<file path="src/rtl/div_seq_n.sv">
// Multi-cycle restoring divider producing {remainder, quotient} over WIDTH+2 cycles.
// Signed and unsigned modes; division-by-zero and signed overflow are flagged.
module div_seq_n #(
    parameter int WIDTH = 32
) (
    input  logic                 clock,
    input  logic                 clear_n,
    input  logic                 start,
    input  logic                 signed_mode,
    input  logic [WIDTH-1:0]     dividend,
    input  logic [WIDTH-1:0]     divisor,
    output logic                 busy,
    output logic                 done,
    output logic [2*WIDTH-1:0]   result,
    output logic                 div_by_zero,
    output logic                 overflow
);
    // state | meaning
    // IDLE  | waiting for start, operands latched on accept
    // RUN   | one restoring iteration per cycle, MSB first
    // FIX   | sign correction, result and flag load
    // DONE  | done pulse, return to IDLE
    typedef enum logic [1:0] {IDLE, RUN, FIX, DONE} state_t;

    localparam int CW = $clog2(WIDTH);
    localparam logic [CW-1:0]    CNT_INIT = CW'(WIDTH - 1);
    localparam logic [CW-1:0]    CNT_ONE  = CW'(1);
    localparam logic [WIDTH-1:0] ONE      = {{(WIDTH-1){1'b0}}, 1'b1};
    localparam logic [WIDTH-1:0] MIN_VAL  = {1'b1, {(WIDTH-1){1'b0}}};

    state_t           state;
    logic [CW-1:0]    count;
    logic [WIDTH-1:0] a;
    logic [WIDTH-1:0] q;
    logic [WIDTH-1:0] b;
    logic [WIDTH-1:0] dvd_r;
    logic             neg_q;
    logic             neg_r;
    logic             dz_r;
    logic             ovf_r;

    logic [WIDTH:0]   a_sh;
    logic [WIDTH:0]   diff;
    logic [WIDTH-1:0] q_fix;
    logic [WIDTH-1:0] r_fix;

    // The most negative value maps onto itself, read back as an unsigned magnitude.
    function automatic logic [WIDTH-1:0] mag(input logic [WIDTH-1:0] x, input logic s);
        return (s && x[WIDTH-1]) ? (~x + ONE) : x;
    endfunction

    // q doubles as the dividend shift register: its MSB feeds a, quotient bits enter at the LSB.
    assign a_sh  = {a, q[WIDTH-1]};
    assign diff  = a_sh - {1'b0, b};
    assign q_fix = neg_q ? (~q + ONE) : q;
    assign r_fix = neg_r ? (~a + ONE) : a;

    always_ff @(posedge clock or negedge clear_n) begin
        if (!clear_n) begin
            state       <= IDLE;
            count       <= '0;
            a           <= '0;
            q           <= '0;
            b           <= '0;
            dvd_r       <= '0;
            neg_q       <= 1'b0;
            neg_r       <= 1'b0;
            dz_r        <= 1'b0;
            ovf_r       <= 1'b0;
            busy        <= 1'b0;
            done        <= 1'b0;
            result      <= '0;
            div_by_zero <= 1'b0;
            overflow    <= 1'b0;
        end else begin
            done <= 1'b0;
            case (state)
                IDLE: begin
                    if (start) begin
                        busy  <= 1'b1;
                        a     <= '0;
                        q     <= mag(dividend, signed_mode);
                        b     <= mag(divisor, signed_mode);
                        dvd_r <= dividend;
                        neg_q <= signed_mode & (dividend[WIDTH-1] ^ divisor[WIDTH-1]);
                        neg_r <= signed_mode & dividend[WIDTH-1];
                        dz_r  <= (divisor == '0);
                        ovf_r <= signed_mode && (dividend == MIN_VAL) && (divisor == '1);
                        count <= CNT_INIT;
                        state <= (divisor == '0) ? FIX : RUN;
                    end
                end
                RUN: begin
                    if (diff[WIDTH]) begin
                        a <= a_sh[WIDTH-1:0];
                        q <= {q[WIDTH-2:0], 1'b0};
                    end else begin
                        a <= diff[WIDTH-1:0];
                        q <= {q[WIDTH-2:0], 1'b1};
                    end
                    if (count == '0) begin
                        state <= FIX;
                    end else begin
                        count <= count - CNT_ONE;
                    end
                end
                FIX: begin
                    if (dz_r) begin
                        result <= {dvd_r, {WIDTH{1'b1}}};
                    end else begin
                        result <= {r_fix, q_fix};
                    end
                    div_by_zero <= dz_r;
                    overflow    <= ovf_r;
                    busy        <= 1'b0;
                    done        <= 1'b1;
                    state       <= DONE;
                end
                DONE: begin
                    state <= IDLE;
                end
                default: begin
                    state <= IDLE;
                end
            endcase
        end
    end

endmodule

</file>
<file path="config.mk">
export PLATFORM = ihp-sg13g2
export DESIGN_NAME = div_seq_n
export DESIGN_NICKNAME = d
export VERILOG_FILES = /design/src/rtl/div_seq_n.sv
export SDC_FILE = /design/constraint.sdc
export NUM_CORES = 1
export LEC_CHECK = 0
export BUFFER_PORTS_ARGS = -buffer_cell sg13g2_buf_2
export CAP_MARGIN = 20
export CORE_UTILIZATION = 65
export DETAILED_ROUTE_END_ITERATION = 12
export GPL_ROUTABILITY_DRIVEN = 1
export PLACE_DENSITY_LB_ADDON = 0.12
export SYNTH_ARGS = -nofsm -noshare
export SYNTH_HDL_FRONTEND = slang
export SYNTH_SLANG_ARGS = --single-unit
</file>
<file path="constraint.sdc">
create_clock -name clock -period 5.24 [get_ports clock]
set_input_delay 0.786 -clock clock [delete_from_list [all_inputs] [get_ports clock]]
set_output_delay 0.786 -clock clock [all_outputs]
set_load 0.1 [all_outputs]
</file>
==> results of run 1 <==
-- layout by cell type (no fill, tap or decap), types with 9 or more instances in the layout --
cell / count
a21o_1: 10
a21oi_1: 69
a221oi_1: 12
a22oi_1: 70
and2_1: 15
buf_1: 152
buf_16: 28
buf_2: 135
dfrbpq_1: 207
inv_1: 92
mux2_1: 33
nand2_1: 172
nand2b_1: 45
nand3_1: 69
nand4_1: 44
nor2_1: 89
nor2b_1: 42
nor3_1: 22
nor4_1: 13
nor4_2: 9
o21ai_1: 167
or2_1: 15
or4_1: 37
xnor2_1: 88
xor2_1: 63
-- sequential cells by signal (all words and copies together) (netlist names), 2 cells and up --
name    flops
a          32
b          32
count       5
dvd_r      32
q          32
result     64
state       2
-- power groups by stage --
stage	Clock [mW]	Combinational [mW]	Sequential [mW]
5_1_grt	1.35	4.06	3.73
3_3_place_gp	0	3.58	3.65
2_1_floorplan	0	2.48	4.11
4_1_cts	1.30	3.68	3.66
6_report	1.29	3.71	3.67
3_5_place_dp	0	3.66	3.67
-- routing by layer --
layer   global-route usage  share of wire
Metal4           0.0004337          0.039
Metal5                   0              0
Metal2              0.3100           0.50
Metal3              0.1965           0.46
-- stage by stage --
stage / hold WS (ps) / total power [mW] / instance area (um^2)
finish: 281.2 / 8.674 / 25890
global route: 292.2 / 9.147 / 25890
CTS: 282.8 / 8.641 / 25890
detailed placement: 275.0 / 7.333 / 24500
global placement: 274.5 / 7.227 / 24500
floorplan: 261.3 / 6.592 / 23330
-- logic make-up after synthesis --
family / Yosys count / synth area share
AOI/OAI and AO/OA: 329 / 0.1379
xor gates and xnor gates: 151 / 0.09396
buffers and inverters: 228 / 0.07101
DFF: 207 / 0.4347
muxes: 35 / 0.02738
and+or+nand+nor: 598 / 0.2351
-- how the worst max path moves through the flow --
stage	to	slack, ps
2_1_floorplan	state[0]	2410
3_3_place_gp	a[10]	1970
3_5_place_dp	a[10]	1820
4_1_cts	a[10]	1830
5_1_grt	a[12]	1490
6_report	a[10]	1790
-- cell type report --
type                    instances  area (um^2)  share of cell area
flip-flops and latches        207        10140              0.3917
inverters                      91        495.3             0.01913
multi-input cells            1113        11530              0.4454
repair buffers                287         2328             0.08992
clock inverters                 1        5.443           0.0002102
clock buffers                  33         1388             0.05361
-- tightest hold or removal path: stages (launching register included) --
cell and delay (ps):
dfrbpq_1 180, nand2_1 40, o21ai_1 40
-- cell usage after synthesis (9+ instances only) --
| master | count | area [um^2] |
|---|---|---|
| nor3_1 | 22 | 199.6 |
| a22oi_1 | 70 | 759.4 |
| nand2b_1 | 45 | 408.2 |
| dfrbpq_1 | 207 | 10140 |
| a221oi_1 | 12 | 174.2 |
| and2_1 | 15 | 136.1 |
| buf_1 | 114 | 827.4 |
| a21o_1 | 10 | 127.0 |
| inv_1 | 91 | 495.3 |
| a21oi_1 | 69 | 626.0 |
| mux2_1 | 33 | 598.8 |
| xnor2_1 | 88 | 1277 |
| nor2b_1 | 42 | 381.0 |
| nor4_1 | 13 | 141.5 |
| or2_1 | 15 | 136.1 |
| nor2_1 | 89 | 645.9 |
| nand3_1 | 69 | 626.0 |
| nand4_1 | 44 | 479.0 |
| or4_1 | 37 | 537.1 |
| buf_2 | 10 | 90.72 |
| o21ai_1 | 167 | 1515 |
| nor4_2 | 9 | 196.0 |
| nand2_1 | 172 | 1248 |
| xor2_1 | 63 | 914.5 |
==> results.yml, run 1 <==
layout:
  finish.utilization: 0.7391
  fin_nets: 1799
  nFillCells: 1597
  final_layout_size_suffix_gt1_frac: 0.1091
  syn_to_final_growth_pct: 10.97
  instances_no_fill: 1732
  diodes: 0
synth:
  syn-num-nets: 1616
  synth-seq-cells: 207
  ys_seq_area_frac: 0.4347
  synthFlopType: "dfrbpq_1"
  syn_area_um2: 23330
  yosys_warnings: 1
  ys_types: 36
  syn_inst: 1548
  syn_area_per_cell_um2: 15.07
drt:
  wirelength_um: 47750
  detail_route.wl_per_cell_um: 27.57
  wl_metal2_um: 24070
  drc_errors: 0
  drt_iter0_markers: 686
  final_antenna_net_count: 0
  dr.pass1.iters: 5
  viasPerCell: 6.630
  wl_metal4_um: 1881
  vias: 11480
  dr_wl_metal3_um: 21800
timing:
  slew_headroom: 0.8110
  setup_ws_ps: 1791
  rsz0062_at_grt: "no"
  setup_viol: 0
  timing.final.crit_share: 0.6583
  fin_skew_ps: 13.00
  fmax_ghz: 0.2899
  totalNegativeSetupSlack_ps: 0
  maxSlewViolCount: 0
  finalHoldViolations: 0
  tightest_slew_ps: 474.0
  min_period_ps: 3449
  fanout_violations: 0
die:
  die_w_um: 224.5
  tapCellCount: 0
  rows: 49
  dieArea_um2: 50380
  initial_core_util: 0.6660
  core_area_um2: 35030
  pin_count: 136
  die_h_um: 224.5
global_route:
  grt_pass1_vias: 11230
  grt_antenna_before_repair: 0
  overflow: 0
  grt_max_degree: 9
  grt.total_usage: 0.1237
  grt_pass1_wl_um: 75200
placed_design:
  gp_congestion: 0.5388
  portBuffers: 135
  dp_hpwl_um: 38000
  dp_cells: 1698
  pre_cts_slack_ps: 1821
critical_path:
  r2r_setup_slack_ps: 1790
  critPathLaunchType: "flop"
  slowest_delay_ps: 450
  crit_path_cell_trace: "inv_1, o21ai_1, nor4_1, or4_1, a21oi_1, a221oi_1, o21ai_1, a221oi_1, or3_1, a221oi_1, nor4_2, buf_1, buf_1, or4_1, nand4_1"
  critPathKind: "flop to flop"
  r2r_end: "a[10]"
  crit_top_cell: "a221oi_1"
  crit_path_end_kind: "flop"
  cp.depth: 15
  r2r_start: "a[6]"
  worstPathArrival_ps: 3620
  cp_top_family: "compound AO/OA/AOI/OAI gates"
  cp_slowest_cell: "a221oi_1"
  critPathRequiredTime_ps: 5420
  ff2ff_path_depth: 15
  cp_max_fo: 8
  cp_num_buf_inv: 3
  startpoint: "a[6]"
clocking:
  clkSinkCount: 207
  clock_latency_ps: 310
  clockBufferDepth: 3
  clkTransAtPathRegs_ps: 30
  holdBufCountCts: 0
  postCtsSetupBuffers: 0
  tritoncts: "built"
  cts_resized: 0
  cts_buffers: 31
  cts-root-buf: "buf_8"
  htreeDepth: 2
power:
  power_frac_clock: 0.149
  p_int_mw: 5.422
  ir_worst_vdd_mv: 6.157
  pwr-share-seq: 0.423
  pwr-share-comb: 0.428
  p_leak_nw: 730.7
  p_sw_mw: 3.251
  p_sw_frac: 0.3748
  power_density_nw_per_um2: 335.0
outcome:
  status: "complete, no violations"
run:
  cap_viol_max_count: 0
hold_path:
  hold_path.startpoint: "result[40]"
  hold_path_class: "flop to flop"
  holdPathStages: 2
  holdPathEnd: "result[40]"
Power figures use the tool's default switching activity.
==> inputs of run 2 (changes only) <==
Settings changed: CORE_UTILIZATION 65 to 60.
Clock period 5.24 ns to 3.2 ns, I/O delays scaled along.
==> run 2 against run 1 <==
Compared with the run above:
- core utilization is 5.3 points lower
- hold slack got worse by 1.8 ps
- flip-flop and latch count unchanged
- clock power increased by 65%
- final area grew 0.55%
- total power up 65%
- non-clock buffer count grew 16
- global-route usage shrank 0.85 points
==> results.yml, run 2 (synthesis gave the netlist of run 1 again) <==
outcome:
  status: "complete, no violations"
critical_path:
  crit_path_cell_trace: "inv_1, a221oi_1, nor3_1, o21ai_1, a221oi_1, o21ai_1, a221oi_1, or3_1, a221oi_1, nor4_2, buf_8, buf_2, buf_1, or4_1, nand4_1"
  critPathRequiredTime_ps: 3380
  ff2ff_path_depth: 15
  r2r_setup_slack_ps: 310
  cp_slowest_cell: "a221oi_1"
  r2r_end: "a[1]"
  cp_top_family: "compound AO/OA/AOI/OAI gates"
  crit_top_cell: "a221oi_1"
  cp_num_buf_inv: 4
  crit_path_end_kind: "flop"
  r2r_start: "a[10]"
  critPathKind: "flop to flop"
  cp_max_fo: 8
  critPathLaunchType: "flop"
  slowest_delay_ps: 340
  worstPathArrival_ps: 3070
die:
  rows: 51
  initial_core_util: 0.6149
  dieArea_um2: 53910
  die_w_um: 232.2
  pin_count: 136
  core_area_um2: 37940
  die_h_um: 232.2
  tapCellCount: 0
clocking:
  htreeDepth: 2
  cts-root-buf: "buf_8"
  clkSinkCount: 207
  tritoncts: "built"
  cts_resized: 0
  holdBufCountCts: 0
  clkTransAtPathRegs_ps: 30
  cts_buffers: 31
  clock_latency_ps: 310
  postCtsSetupBuffers: 0
  clockBufferDepth: 3
layout:
  stdcell_area_um2: 26030
  syn_to_final_growth_pct: 11.58
  multi_input_area_um2: 11530
  fin_nets: 1815
  finish.utilization: 0.6861
  largest-register: "result"
  nFillCells: 1875
  final_layout_size_suffix_gt1_frac: 0.1116
  final_cell_mix: "dfrbpq_1, nand2_1, o21ai_1"
  largest_register_ffs: 64
  final_common_cell: "dfrbpq_1"
  diodes: 0
  regArea_um2: 10140
drt:
  drc_errors: 0
  final_antenna_net_count: 0
  vias: 11490
  wirelength_um: 48360
  detail_route.wl_per_cell_um: 27.67
  viasPerCell: 6.574
  dr.pass1.iters: 4
  drt_iter0_markers: 741
global_route:
  grt_max_degree: 9
  grt_pass1_vias: 11180
  overflow: 0
  grt_pass1_wl_um: 74790
  grt_antenna_before_repair: 0
  grt.total_usage: 0.1151
hold_path:
  hold_path.startpoint: "result[45]"
  hold_path_class: "flop to flop"
  holdPathStages: 2
  holdPathEnd: "result[45]"
placed_design:
  placed_cell_area_um2: 24640
  portBuffers: 135
  gp_congestion: 0.5222
  dp_hpwl_um: 38570
timing:
  fanout_violations: 0
  finalHoldViolations: 0
  timing.final.crit_share: 0.9029
  maxSlewViolCount: 0
  tightest_slew_ps: 500.6
  rsz0062_at_grt: "no"
  setup_viol: 0
  fmax_ghz: 0.3461
  min_period_ps: 2889
  totalNegativeSetupSlack_ps: 0
  slew_headroom: 0.8004
  fin_skew_ps: 11.62
run:
  cap_viol_max_count: 0
power:
  ir_worst_vdd_mv: 9.209
  power_density_nw_per_um2: 550.1
  total_power_mw: 14.32
  p_leak_nw: 890.1
==> run 2: routing by layer <==
layer / GRT usage / up-vias / wire length [um]
Metal1: - / 5851 / -
Metal2: 0.2812 / 5282 / 24170
Metal4: 0.002582 / 7 / 2027
Metal3: 0.1867 / 351 / 22140
Metal5: 0 / - / 22
==> run 2: final cells by class <==
type | instances | share of cell area
timing repair buffer | 303 | 0.09486
multi-input combinational | 1113 | 0.4430
clock inverter | 1 | 0.0002091
clock buffer | 33 | 0.05332
sequential | 207 | 0.3896
inverter | 91 | 0.01903
==> run 2: worst max-delay path by stage <==
stage / cells after the start / start / slack (ps) / end
after floorplan: 14 / divisor[0] / 670 / state[0]
after global placement: 14 / divisor[0] / 340 / state[0]
after detailed placement: 14 / divisor[0] / 260 / state[1]
after CTS: 15 / b[11] / 330 / a[1]
after global routing: 15 / b[11] / 80 / a[1]
final: 15 / a[10] / 310 / a[1]
==> run 2: worst register-to-register path, stage delays in order (launching register included) <==
cell	delay (ps)
dfrbpq_1	220
inv_1	130
a221oi_1	110
nor3_1	260
o21ai_1	150
a221oi_1	340
o21ai_1	190
a221oi_1	340
or3_1	170
a221oi_1	90
nor4_2	190
buf_8	130
buf_2	100
buf_1	120
or4_1	110
nand4_1	90
==> run 2: power breakdown <==
group          switching (mW)  internal (mW)
logic                    3.86           2.33
clock network           0.748           1.38
registers               0.736           5.26
==> run 2: stage by stage <==
stage	setup WS [ps]	hold WS (ps)	std cells
2_1_floorplan	672.2	261.3	1548
3_3_place_gp	336.2	275.4	1714
3_5_place_dp	256.6	277.1	1714
4_1_cts	330.7	285.2	1748
5_1_grt	75.64	302.2	1748
6_report	310.6	279.4	1748
==> inputs of run 3 (changes only) <==
Settings changed: BUFFER_PORTS_ARGS -buffer_cell sg13g2_buf_2 to unset, CORE_UTILIZATION 60 to 64, DONT_BUFFER_PORTS set to 1.
==> run 3 against run 2 <==
Compared with the run above:
- total power down 2.0%
- first-iteration DRC count decreased by 12%
- sequential power rose by 19%
- non-clock buffer count is 174 lower
- sequential share of layout area up 2.4 points
- final area decreased by 5.7%
- clock skew rose by 3.3 ps
- critical endpoint is now a[17]
==> results.yml, run 3 (synthesis gave the netlist of run 1 again) <==
layout:
  largest_register_ffs: 64
  instances_no_fill: 1574
  largest-register: "result"
  final_common_cell: "dfrbpq_1"
  diodes: 0
  syn_to_final_growth_pct: 5.226
  final_layout_size_suffix_gt1_frac: 0.03685
  nFillCells: 1734
  fin_nets: 1641
  final_cell_mix: "dfrbpq_1, nand2_1, o21ai_1"
drt:
  dr_wl_metal3_um: 21390
  drc_errors: 0
  wl_metal2_um: 23280
  final_antenna_net_count: 0
  detail_route.wl_per_cell_um: 29.69
  drt_iter0_markers: 650
  dr.pass1.iters: 5
  viasPerCell: 6.882
  wirelength_um: 46730
  wl_metal4_um: 2057
  vias: 10830
  top_layer: "Metal5"
hold_path:
  hold_path_class: "input port to flop"
timing:
  setup_viol: 0
  timing.final.crit_share: 0.9130
  tightest_slew_ps: 497.4
  rsz0062_at_grt: "no"
  fmax_ghz: 0.3423
  fanout_violations: 0
  fin_skew_ps: 14.91
  min_period_ps: 2922
  finalHoldViolations: 0
  slew_headroom: 0.8016
  totalNegativeSetupSlack_ps: 0
  maxSlewViolCount: 0
power:
  p_leak_nw: 861.0
  power_frac_clock: 0.152
  pwr-share-seq: 0.508
  ir_worst_vdd_mv: 7.489
  p_sw_frac: 0.3720
  power_density_nw_per_um2: 571.6
  p_sw_mw: 5.220
  p_int_mw: 8.812
  pwr-share-comb: 0.339
clocking:
  clkTransAtPathRegs_ps: 30
  cts_buffers: 31
  cts-root-buf: "buf_8"
  clock_latency_ps: 310
  clkSinkCount: 207
  tritoncts: "built"
  cts_resized: 0
  postCtsSetupBuffers: 0
  htreeDepth: 2
  clockBufferDepth: 3
  holdBufCountCts: 0
global_route:
  grt_antenna_before_repair: 0
  grt_pass1_vias: 10710
  overflow: 0
  grt_pass1_wl_um: 72590
  grt.total_usage: 0.1192
  grt_max_degree: 208
critical_path:
  slowest_delay_ps: 340
  critPathRequiredTime_ps: 3360
  crit_top_cell: "a221oi_1"
  cp_max_fo: 8
  cp_slowest_cell: "a221oi_1"
  crit_path_cell_trace: "nand2b_1, a221oi_1, nor4_1, or4_1, a21oi_1, a221oi_1, o21ai_1, a221oi_1, or3_1, a221oi_1, nor4_2, buf_8, buf_1, or4_1, nand4_1"
  critPathLaunchType: "flop"
  critPathKind: "flop to flop"
  worstPathArrival_ps: 3090
  crit_path_end_kind: "flop"
die:
  tapCellCount: 0
  pin_count: 136
  dieArea_um2: 51040
  die_w_um: 225.9
  core_area_um2: 36020
  initial_core_util: 0.6478
  rows: 50
  die_h_um: 225.9
placed_design:
  gp_congestion: 0.5343
  dp_cells: 1540
  dp_hpwl_um: 36500
  portBuffers: 0
run:
  cap_viol_max_count: 0
outcome:
  status: "complete, no violations"
## run 3: changes by cell type in the layout (fill, tap and decap cells not counted), sizes merged
| cell | change |
|---|---|
| buf | -174 |
## run 3: final timing paths
| kind | start | end | slack [ps] | cells after the start |
|---|---|---|---|---|
| worst max-delay path | b[4] | a[17] | 280 | 15 |
| worst min-delay path | divisor[31] | b[31] | 280 | 2 |
| worst max register to register | b[4] | a[17] | 280 | 15 |
| worst min register to register | dvd_r[5] | dvd_r[5] | 290 | 2 |
| max in group asynchronous | clear_n | b[18] | 2720 | 0 |
| min in group asynchronous | clear_n | result[5] | 290 | 0 |
## run 3: layer usage
layer / track usage / vias to the layer above
Metal5: 0 / -
Metal4: 0.005060 / 2
Metal3: 0.1944 / 305
Metal2: 0.2870 / 5022
Metal1: - / 5504
## run 3: worst max-delay path, delay by kind of cell, from the launching register on
family	cells	cell delay (ps)
compound gates	6	1160
buf+inv	2	300
flops	1	230
simple gates	7	1080
## run 3: per-stage QoR
stage | setup slack, ps | util | instance area [um^2] | total power [mW] | hold WS [ps]
2_1_floorplan | 672.2 | - | 23330 | 10.79 | 261.3
3_3_place_gp | 435.8 | 0.6429 | 23160 | 11.70 | 275.2
3_5_place_dp | 333.4 | 0.6429 | 23160 | 11.86 | 280.6
4_1_cts | 302.0 | 0.6816 | 24550 | 14.00 | 272.8
5_1_grt | 15.67 | 0.6816 | 24550 | 14.80 | 264.7
6_report | 278.4 | 0.6816 | 24550 | 14.03 | 278.7
## run 3: power by group through the flow
stage	clock (mW)	combinational (mW)	sequential (mW)
floorplan	0	4.07	6.73
detailed placement	0	4.70	7.16
CTS	2.14	4.72	7.14
global route	2.24	5.31	7.26
global placement	0	4.57	7.13
finish	2.14	4.76	7.13
## run 3: layout make-up
class,count,area (um^2),area share
multi-input cells,1113,11530,0.4698
flip-flops and latches,207,10140,0.4131
clock buffers,33,1388,0.05654
repair buffers,129,987.0,0.04021
inverters,91,495.3,0.02018
clock inverters,1,5.443,0.0002217
